File: src/rtl/matmul_result_drain.sv
// Result-drain consumer for the systolic matrix multiplier: snapshots matrix_c on
// complete, streams it one byte per valid/ready handshake, then waits for complete to fall.
module matmul_result_drain #(
  parameter int N         = 4,
  parameter bit COL_MAJOR = 1'b0,
  localparam int IW = (N > 1) ? $clog2(N) : 1,
  localparam int CW = (N * N > 1) ? $clog2(N * N) : 1
) (
  input  logic                        clock,
  input  logic                        reset,
  input  logic [0:N-1][0:N-1][0:7]    matrix_c,
  input  logic                        complete,
  input  logic                        abort,
  output logic [7:0]                  out_data,
  output logic [IW-1:0]               out_row,
  output logic [IW-1:0]               out_col,
  output logic                        out_valid,
  input  logic                        out_ready,
  output logic                        out_last,
  output logic                        done,
  output logic                        busy
);

  typedef enum logic [1:0] {IDLE, CAPTURE, STREAM, DONE} state_e;

  localparam logic [CW-1:0] LAST_IDX = CW'(N * N - 1);

  state_e                     state_q, state_d;
  logic [CW-1:0]              cnt_q, cnt_d;
  logic [0:N-1][0:N-1][0:7]   snap_q, snap_d;

  // NOTE: every always_comb output gets a default first so no path leaves a latch.
  always_comb begin
    state_d = state_q;
    cnt_d   = cnt_q;
    snap_d  = snap_q;
    unique case (state_q)
      IDLE:    if (complete) state_d = CAPTURE;
      CAPTURE: begin
        snap_d  = matrix_c;
        cnt_d   = '0;
        state_d = STREAM;
      end
      STREAM: begin
        if (out_ready) begin
          if (cnt_q == LAST_IDX) state_d = DONE;
          else                   cnt_d   = cnt_q + CW'(1);
        end
      end
      DONE:    if (!complete) state_d = IDLE;
      default: state_d = IDLE;
    endcase
    // Abort outranks a simultaneous transfer; the snapshot is deliberately kept.
    if (abort) begin
      state_d = IDLE;
      cnt_d   = '0;
    end
  end

  // NOTE: state registers use non-blocking assignments so every flop samples pre-edge values.
  always_ff @(posedge clock or posedge reset) begin
    if (reset) begin
      state_q <= IDLE;
      cnt_q   <= '0;
      snap_q  <= '0;
    end else begin
      state_q <= state_d;
      cnt_q   <= cnt_d;
      snap_q  <= snap_d;
    end
  end

  int unsigned idx, major, minor, row_i, col_i;

  always_comb begin
    idx   = int'(cnt_q);
    major = idx / N;
    minor = idx % N;
    row_i = COL_MAJOR ? minor : major;
    col_i = COL_MAJOR ? major : minor;

    out_valid = (state_q == STREAM);
    out_last  = out_valid && (cnt_q == LAST_IDX);
    done      = (state_q == DONE);
    busy      = (state_q == CAPTURE) || (state_q == STREAM);
    out_row   = out_valid ? IW'(row_i) : '0;
    out_col   = out_valid ? IW'(col_i) : '0;

    // Constant-index mux keeps the select width-clean for every N.
    out_data = '0;
    for (int i = 0; i < N; i++) begin
      for (int j = 0; j < N; j++) begin
        if (out_valid && row_i == i && col_i == j) out_data = snap_q[i][j];
      end
    end
  end

endmodule
File: config.mk
export PLATFORM = ihp-sg13g2
export DESIGN_NAME = matmul_result_drain
export DESIGN_NICKNAME = d
export VERILOG_FILES = /design/src/rtl/matmul_result_drain.sv
export SDC_FILE = /design/constraint.sdc
export NUM_CORES = 1
export LEC_CHECK = 0
export BUFFER_PORTS_ARGS = -buffer_cell sg13g2_buf_4
export CAP_MARGIN = 5
export CORE_MARGIN = 25
export CORE_UTILIZATION = 59
export CTS_CLUSTER_SIZE = 8
export DETAILED_ROUTE_END_ITERATION = 8
export PLACE_DENSITY_LB_ADDON = 0.2
export SYNTH_ARGS = -nofsm -noshare
export SYNTH_HDL_FRONTEND = slang
export SYNTH_SLANG_ARGS = --single-unit
File: constraint.sdc
create_clock -name clock -period 4.8 [get_ports clock]
set_clock_uncertainty 0.05 [all_clocks]
set_input_delay 0 -clock clock [delete_from_list [all_inputs] [get_ports clock]]
set_output_delay 0 -clock clock [all_outputs]
set_load 0.01 [all_outputs]
==> impl_metrics.toml, run 1 <==
[floorplan]
die-height_um = 192
die-width_um = 192
tap-cell-count = 0
design.core.area_um2 = 19700
floorplan.io_pins = 149
fp-row-count = 37
effective_utilization_at_floorplan_pct = 60.0
floorplan.die_area_um2 = 36800

[worst_setup_path]
worst_setup_path_end_kind = "output pin"
crit_path_max_fanout = 8
r2r.worst_path.cells = 6
regToRegEndpoint = "snap_q[87]"
worstPathRequired_ps = 4750
worst_setup_path_start_kind = "register"
arrival_ps = 2000
timing.rr.start = "state_q[0]"
worst-r2r-setup-slack_ps = 2930
timing_worst_setup_path_type = "reg2out"

[global_routing]
grt_pass1_vias = 6001
grt_start_max_net_pins = 17
global_route.usage.metal3_pct = 16.7
grt_use_metal2_pct = 31.8
metal4_usage_pct = 1.15
gr-total-overflow = 0
groute.usage.overall_pct = 12.0
grt_first_pass_wirelength_mm = 48.1
busiest_grt_layer = "Metal2"
antenna_found_initial = 0

[sta]
slew_headroom_pct = 84.6
timing_hold_violations_final = 0
setup_repair_after_global_routing_missed_its_margin = "false"
total_count_of_max_transition_violations_in_the_final_report = 0
post-route-min-period_ps = 2050
drv_fanout = 1
final_ws_setup_ps = 2750
timing_limited_maximum_frequency_mhz = 488
period_share_pct = 42.7
finalSetupViolations = 0
tightestPinTransition_ps = 386
sum_neg_setup_slack_ps = 0

[layout]
area.growth.synth_to_final_pct = 47.5
cell_area_after_layout_um2 = 17500
multiInputGateArea_um2 = 4570
layout.cells.most_common_list = "153 x mux2_1, 148 x buf_4, 134 x dfrbpq_1"
post_route_cells_drive_above_1_share_pct = 24.5
insertedDiodeCount = 0
register_area_um2 = 6560
final_common_cell = "mux2_1"
post_layout_nonfiller_instances = 869
nets = 998
nFillCells = 484

[power]
cellLeakagePower_uw = 0.363
power_density_nw_per_um2 = 222
vdd_ir_drop_max_mv = 2.27
report.power.total_uw = 3880

[yosys]
seq_area_frac_synth_pct = 55.4
count_of_different_cell_masters_after_synthesis = 32
synthTopCellsByArea = "dfrbpq_1 55%, mux2_1 23%, buf_8 4.0%"
yosys_warnings = 1
postSynth.topFlopCell = "dfrbpq_1"
netlist_area_um2 = 11800
mapped_avg_cell_area_um2 = 23.4
synth_fp_nets = 639
synthCells = 506
synthDominantCellAreaShare_pct = 55.4
synthDominantAreaCellType = "dfrbpq_1"
ys_ff_latch = 134

[outcome]
run_status = "complete, but fails checks"
failed_checks = "max-fanout violations"

[clocking]
clkLatencyLatePin_ps = 370
ctsRootBufferMaster = "buf_8"
cts-root-to-sink-buffers = 3
clk_pin_slew_worst_paths_ps = 20
cts_made_buffers = 49
cts_htree_levels = 5
cts_tree = "done"
clock_sink_count = 134

[routing]
route.detailed.wl_per_inst_um = 37.5
drt-pass1-iter-count = 5
routed-wl-metal3_mm = 12.9
detail_route.wirelength_mm = 32.6
drt_drc_violations_left = 0
metal4WireLength_mm = 2.05
routed-via-count = 5672
routed_via_density = 6.53
drtAntennaViolNets = 0
metal2Wirelength_mm = 17.6
violation_count_after_the_first_detailed_route_iteration = 402

[worst_hold_path]
hp-start = "abort"
whs_endpoint = "cnt_q[1]"
min-delay-path-class = "in2reg"
hold-path-cell-count = 3

[placed_design]
pre_cts_ws_ps = 3010
placedInstanceArea_um2 = 13800
detailed_place_hpwl_mm = 21.0
numPlacedInstances = 681
place.gp.congestion = 0.548
io_buffer_count = 148

[flow_run]
max_capacitance_violation_total = 0
## synth_stat cells (2+ instances only)
cell type / count
mux2_1: 153
dfrbpq_1: 134
a22oi_1: 33
buf_8: 20
nand3_1: 19
nand2_1: 14
a21oi_1: 13
nand2b_1: 12
nor2_1: 12
and2_1: 10
o21ai_1: 9
inv_1: 8
a221oi_1: 6
buf_2: 6
buf_4: 6
nand4_1: 6
nor2b_1: 6
nor3_1: 5
nor3_2: 5
and3_1: 4
nor2_2: 4
or4_1: 4
a21o_1: 3
nor2b_2: 3
or2_1: 3
and4_1: 2
## logic make-up (layout without fill, tap and decap cells)
| family | after synthesis | count (layout) | synth area share [%] |
|---|---|---|---|
| flops | 134 | 134 | 55.4 |
| compound gates | 64 | 64 | 5.76 |
| buf+inv | 42 | 405 | 5.99 |
| mux | 153 | 153 | 23.4 |
| simple gates | 113 | 113 | 9.40 |
## critical path, stage by stage, from the launching register on
cell and delay, ps:
dfrbpq_1 240, buf_1 180, buf_1 260, buf_1 230, mux2_1 210, nand2_1 50, nand4_1 110, or4_1 260
buf_4 100
## worst max-delay path by stage
stage	end	slack, ps	cells past startpoint	start
6_report	out_data[2]	2750	8	cnt_q[1]
5_1_grt	out_data[7]	2620	9	cnt_q[1]
4_1_cts	out_data[2]	2770	8	cnt_q[1]
3_5_place_dp	snap_q[71]	3010	6	state_q[0]
3_3_place_gp	snap_q[36]	3100	6	state_q[0]
2_1_floorplan	cnt_q[0]	2250	1	reset
## registers in the layout (all words and copies together), names as in the netlist
name and count:
snap_q 128, cnt_q 4, state_q 2
## cell type report
| class | count | area share (%) |
|---|---|---|
| multi-input cells | 330 | 26.2 |
| flip-flops and latches | 134 | 37.6 |
| repair buffers | 341 | 27.2 |
| clock buffers | 49 | 8.60 |
| clock inverters | 6 | 0.187 |
| inverters | 9 | 0.291 |
## power breakdown
part           switching, uW  internal, uW
combinational            157           309
sequential               121          1860
clock                    436           991
## repair_timing
action	CTS	global route
hold endpoints to repair	138	0
hold buffers	133	0
gates resized for setup	0	0
setup buffers	0	0
## metrics by stage
step           utilization [%]  hold WS [ps]
2_1_floorplan                -          2.72
3_3_place_gp              69.8          94.2
3_5_place_dp              69.8          98.8
4_1_cts                   88.6          96.9
5_1_grt                   88.6           110
6_report                  88.6           120
## layer usage
metal / share of wire (%) / vias up
Metal5: 0.089 / -
Metal4: 6.3 / 4
Metal3: 40 / 260
Metal2: 54 / 2725
Metal1: - / 2683
No activity file was read; power rests on OpenSTA's default activity.
==> run 2, diff against run 1 <==
--- a/config.mk
+++ b/config.mk
@@ -8,7 +8,7 @@
 export BUFFER_PORTS_ARGS = -buffer_cell sg13g2_buf_4
 export CAP_MARGIN = 5
 export CORE_MARGIN = 25
-export CORE_UTILIZATION = 59
+export CORE_UTILIZATION = 55
 export CTS_CLUSTER_SIZE = 8
 export DETAILED_ROUTE_END_ITERATION = 8
 export PLACE_DENSITY_LB_ADDON = 0.2
==> constraint.sdc (replaced) <==
create_clock -name clock -period 2 [get_ports clock]
set_clock_uncertainty 0.05 [all_clocks]
set_input_delay 0 -clock clock [delete_from_list [all_inputs] [get_ports clock]]
set_output_delay 0 -clock clock [all_outputs]
set_load 0.01 [all_outputs]
==> run 2 against run 1 <==
Sequential share of layout area is 0.21 points lower. Largest power group unchanged. Final cell count increased by 1.0%. Largest cell class unchanged. The run still ends with max-fanout violations unresolved. Critical endpoint is now out_data[5]. Worst hold slack lost 8.6 ps.
==> impl_metrics.toml, run 2 (synthesized netlist as in run 1, its figures left out) <==
[global_routing]
grt_start_max_net_pins = 17
groute.usage.overall_pct = 11.3
grt_pass1_vias = 5987
grt_first_pass_wirelength_mm = 48.2
gr-total-overflow = 0
antenna_found_initial = 0

[sta]
total_count_of_max_transition_violations_in_the_final_report = 0
tightestPinTransition_ps = 315
final_ws_setup_ps = 116
slew_headroom_pct = 87.4
period_share_pct = 94.2
timing_limited_maximum_frequency_mhz = 531
sum_neg_setup_slack_ps = 0
setup_repair_after_global_routing_missed_its_margin = "false"
timing_hold_violations_final = 0
post-route-min-period_ps = 1880
finalSetupViolations = 0
drv_fanout = 1
timing.hold.ws_ps = 112

[worst_setup_path]
worst_setup_path_end_kind = "output pin"
worstPathRequired_ps = 1950
arrival_ps = 1830
crit_path_max_fanout = 8
critical-path-top-delay-family = "simple AND/OR/NAND/NOR gates"
worst_setup_path_start_kind = "register"
critical-path-top-cell-by-count = "buf_1"
timing_worst_setup_path_type = "reg2out"
critical_path_cell_by_cell = "buf_1, buf_1, nand2_1, nor3_2, a22oi_1, and3_1, nand4_1, buf_4"
critical_path.n_buffers_inverters = 3
slowest_stage_delay_cp_ps = 260
crit_path_top_delay_cell = "nor3_2"

[layout]
insertedDiodeCount = 0
final_common_cell = "mux2_1"
area.growth.synth_to_final_pct = 48.4
reg_top3 = "snap_q x128, cnt_q x4, state_q x2"
cell_area_after_layout_um2 = 17600
layout.cells.most_common_list = "153 x mux2_1, 149 x buf_4, 134 x dfrbpq_1, 134 x dlygate4sd3_1, 60 x buf_1"
post_route_cells_drive_above_1_share_pct = 25.3
largest_register_ffs = 128
largest_register = "snap_q"
nets = 1007

[flow_run]
max_capacitance_violation_total = 0

[floorplan]
floorplan.die_area_um2 = 38700
floorplan.io_pins = 149
die-width_um = 197
effective_utilization_at_floorplan_pct = 56.5
fp-row-count = 38
design.core.area_um2 = 21000
tap-cell-count = 0
die-height_um = 197

[worst_hold_path]
min-delay-path-class = "in2reg"

[clocking]
clock_sink_count = 134
cts_htree_levels = 5
clk_pin_slew_worst_paths_ps = 30
ctsRootBufferMaster = "buf_8"
cts_tree = "done"
clkLatencyLatePin_ps = 370
cts_made_buffers = 49
cts-root-to-sink-buffers = 3

[routing]
metal4WireLength_mm = 2.00
drt_drc_violations_left = 0
detail_route.wirelength_mm = 32.9
route.detailed.wl_per_inst_um = 37.4
routed-via-count = 5657
metal2Wirelength_mm = 17.2
drt-pass1-iter-count = 5
violation_count_after_the_first_detailed_route_iteration = 450
drtAntennaViolNets = 0
routed_via_density = 6.44
routed-wl-metal3_mm = 13.6

[placed_design]
detailed_place_hpwl_mm = 21.9
placedInstanceArea_um2 = 13900
place.gp.congestion = 0.558
io_buffer_count = 148
pre_cts_ws_ps = 556

[power]
vdd_ir_drop_max_mv = 24.0
power_density_nw_per_um2 = 530
cellLeakagePower_uw = 0.427

[outcome]
run_status = "complete, but fails checks"
failed_checks = "max-fanout violations"
[run 2: cell types whose count changed in the layout (fill, tap and decap cells not counted)]
cell           before  now
inv_1              14   13
dlygate4sd3_1     133  134
buf_2               0    7
inv_2               1    2
buf_4             148  149
[run 2: cell type report]
cell class                      count  area (um^2)
Clock buffer                       49         1500
Clock inverter                      6         32.7
Fill cell                         608         3380
Inverter                            9         52.6
Multi-Input combinational cell    330         4570
Sequential cell                   134         6560
Timing Repair Buffer              350         4850
[run 2: timing repair]
action | in CTS | in global routing
resized for setup | 0 | 0
setup buffers | 0 | 0
endpoints found under the hold margin | 138 | 0
hold buffers | 134 | 0
[run 2: final timing paths]
check | startpoint | to | slack [ps] | cells past startpoint
min in group asynchronous | reset | snap_q[69] | 240 | 3
max reg2reg | cnt_q[1] | state_q[0] | 280 | 7
max in group asynchronous | reset | snap_q[3] | 990 | 6
min reg2reg | snap_q[109] | snap_q[109] | 270 | 1
min | abort | state_q[0] | 110 | 3
max | cnt_q[1] | out_data[5] | 120 | 8
[run 2: where the power goes]
group          internal [uW]  switching, uW
logic                    747            369
registers               4470            314
clock network           2380           1050
[run 2: per-layer routing]
| metal | track usage [%] | part of all wire (%) |
|---|---|---|
| Metal4 | 1.26 | 6.1 |
| Metal5 | 0 | 0.055 |
| Metal3 | 16.4 | 41 |
| Metal2 | 29.0 | 52 |
[run 2: worst register-to-register path: stages (launching register included)]
cell and delay (ps):
dfrbpq_1 190, buf_1 170, buf_1 200, nand2_1 160
nor3_2 260, a21oi_1 110, dlygate4sd3_1 390, nor2_1 60
[run 2: stage by stage]
| stage | cells | utilization [%] | power [uW] |
|---|---|---|---|
| after floorplan | 506 | - | 5290 |
| after global placement | 689 | 66.1 | 5670 |
| after detailed placement | 689 | 66.1 | 5680 |
| after CTS | 878 | 83.9 | 9210 |
| after global routing | 878 | 83.9 | 9580 |
| final | 878 | 83.9 | 9320 |
==> run 3, diff against run 2 <==
--- a/config.mk
+++ b/config.mk
@@ -8,7 +8,7 @@
 export BUFFER_PORTS_ARGS = -buffer_cell sg13g2_buf_4
 export CAP_MARGIN = 5
 export CORE_MARGIN = 25
-export CORE_UTILIZATION = 55
+export CORE_UTILIZATION = 27
 export CTS_CLUSTER_SIZE = 8
 export DETAILED_ROUTE_END_ITERATION = 8
 export PLACE_DENSITY_LB_ADDON = 0.2
==> run 3 against run 2 <==
The run still ends with max-fanout violations unresolved. Highest routed layer is now Metal4. First-iteration DRC count fell by 43%. Power fell by 1.3%. Register-to-register slack improved by 130 ps. Utilization fell by 43 points.
==> impl_metrics.toml, run 3 (synthesized netlist as in run 1, its figures left out) <==
[power]
vdd_ir_drop_max_mv = 7.57
cellLeakagePower_uw = 1.78
clkPwrFrac_pct = 36.6
internal_power_uw = 7590
pwr-share-seq_pct = 51.4
power_density_nw_per_um2 = 522
switching_share_pct = 17.4
power.net_switching_uw = 1600
comb_power_share_pct = 12.0

[layout]
nets = 1013
nFillCells = 2579
insertedDiodeCount = 0
largest_register = "snap_q"
final_common_cell = "mux2_1"
largest_register_ffs = 128
reg_top3 = "snap_q x128, cnt_q x4, state_q x2"
layout.cells.most_common_list = "153 x mux2_1, 149 x buf_4, 134 x dfrbpq_1"
area.growth.synth_to_final_pct = 48.8
post_route_cells_drive_above_1_share_pct = 25.6

[worst_setup_path]
slowest_stage_delay_cp_ps = 250
regToRegEndpoint = "cnt_q[3]"
worst_setup_path_start_kind = "register"
worst_setup_path_startpoint = "cnt_q[0]"
arrival_ps = 1790
crit_path_max_fanout = 8
worst-r2r-setup-slack_ps = 410
timing_worst_setup_path_type = "reg2out"
r2r.worst_path.cells = 6
crit_path_top_delay_cell = "dfrbpq_1"
critical_path_cell_by_cell = "buf_2, and2_1, buf_2, a22oi_1, nand2b_1, nand3_1, or4_1, buf_4"
timing.rr.start = "state_q[0]"
worst_setup_path_end_kind = "output pin"
worstPathRequired_ps = 1950
critical-path-top-cell-by-count = "buf_2"

[placed_design]
pre_cts_ws_ps = 432
detailed_place_hpwl_mm = 26.7
place.gp.congestion = 0.517
io_buffer_count = 148

[clocking]
ctsRootBufferMaster = "buf_8"
clock_sink_count = 134
clkLatencyLatePin_ps = 370
cts-root-to-sink-buffers = 3
cts_htree_levels = 5
cts_made_buffers = 49
clk_pin_slew_worst_paths_ps = 20
cts_tree = "done"

[routing]
route.detailed.wl_per_inst_um = 37.6
metal4WireLength_um = 384
drt_drc_violations_left = 0
routed-wl-metal3_mm = 15.2
routed-via-count = 5236
drt-pass1-iter-count = 4
drtAntennaViolNets = 0
violation_count_after_the_first_detailed_route_iteration = 255
routed_via_density = 5.92
metal2Wirelength_mm = 17.6
detail_route.wirelength_mm = 33.2

[floorplan]
tap-cell-count = 0
floorplan.die_area_um2 = 67300
die-height_um = 259
effective_utilization_at_floorplan_pct = 27.3
die-width_um = 259
fp-row-count = 55
design.core.area_um2 = 43400
floorplan.io_pins = 149

[sta]
period_share_pct = 91.8
setup_repair_after_global_routing_missed_its_margin = "false"
timing_hold_violations_final = 0
sum_neg_setup_slack_ps = 0
total_count_of_max_transition_violations_in_the_final_report = 0
drv_fanout = 1
timing_limited_maximum_frequency_mhz = 544
finalSetupViolations = 0
slew_headroom_pct = 85.0
final_ws_setup_ps = 163
post-route-min-period_ps = 1840
tightestPinTransition_ps = 377

[worst_hold_path]
whs_endpoint = "cnt_q[2]"
hp-start = "abort"
min-delay-path-class = "in2reg"
hold-path-cell-count = 3

[global_routing]
grt_first_pass_wirelength_mm = 48.4
grt_pass1_vias = 6039
gr-total-overflow = 0
groute.usage.overall_pct = 6.54
grt_start_max_net_pins = 17
antenna_found_initial = 0

[outcome]
run_status = "complete, but fails checks"
failed_checks = "max-fanout violations"

[flow_run]
max_capacitance_violation_total = 0
run 3: final cells by class:
class	count	area (um^2)	area share, %
flip-flops and latches	134	6560	37.2
repair buffers	356	4910	27.8
multi-input cells	330	4570	25.9
clock buffers	49	1500	8.53
inverters	9	52.6	0.298
clock inverters	6	32.7	0.185
run 3: how the worst max path moves through the flow:
stage / to / slack [ps] / depth (start not counted)
floorplan: cnt_q[0] / 570 / 1
CTS: out_data[4] / 20 / 7
global route: out_data[2] / 40 / 7
detailed placement: out_data[4] / 430 / 7
finish: out_data[2] / 160 / 8
global placement: out_data[4] / 420 / 7
run 3: critical path: cells and delay by family (launching register included):
kind                   cells  cell delay [ps]
AO/OA/AOI/OAI              1              120
buffers and inverters      3              420
flip-flops                 1              250
AND/OR/NAND/NOR            4              620
run 3: power groups by stage:
stage | Clock [uW] | Combinational, uW | Sequential (uW)
floorplan | 0 | 649 | 4640
global placement | 0 | 930 | 4760
detailed placement | 0 | 936 | 4760
CTS | 3390 | 1110 | 4740
global route | 3520 | 1190 | 4790
finish | 3370 | 1100 | 4730
run 3: repair_timing:
item	4_1_cts	5_1_grt
gates resized for setup	0	4
hold endpoints to repair	138	0
setup buffers	0	2
endpoints found under the setup margin	0	5
hold buffers	133	0
run 3: stage by stage:
stage / total power [uW] / utilization [%] / instance area (um^2) / std cells / hold WS, ps
after global routing: 9500 / 40.6 / 17600 / 884 / 104
after floorplan: 5290 / - / 11800 / 506 / 2.72
final: 9200 / 40.6 / 17600 / 884 / 118
after global placement: 5690 / 32.0 / 13900 / 694 / 106
after detailed placement: 5690 / 32.0 / 13900 / 694 / 105
after CTS: 9240 / 40.5 / 17600 / 882 / 103
run 3: routing by layer:
metal	GRT usage, %	up-vias	part of all wire (%)
Metal2	15.9	2457	53
Metal5	0	-	0
Metal1	-	2714	-
Metal4	0.0379	0	1.2
Metal3	10.8	65	46
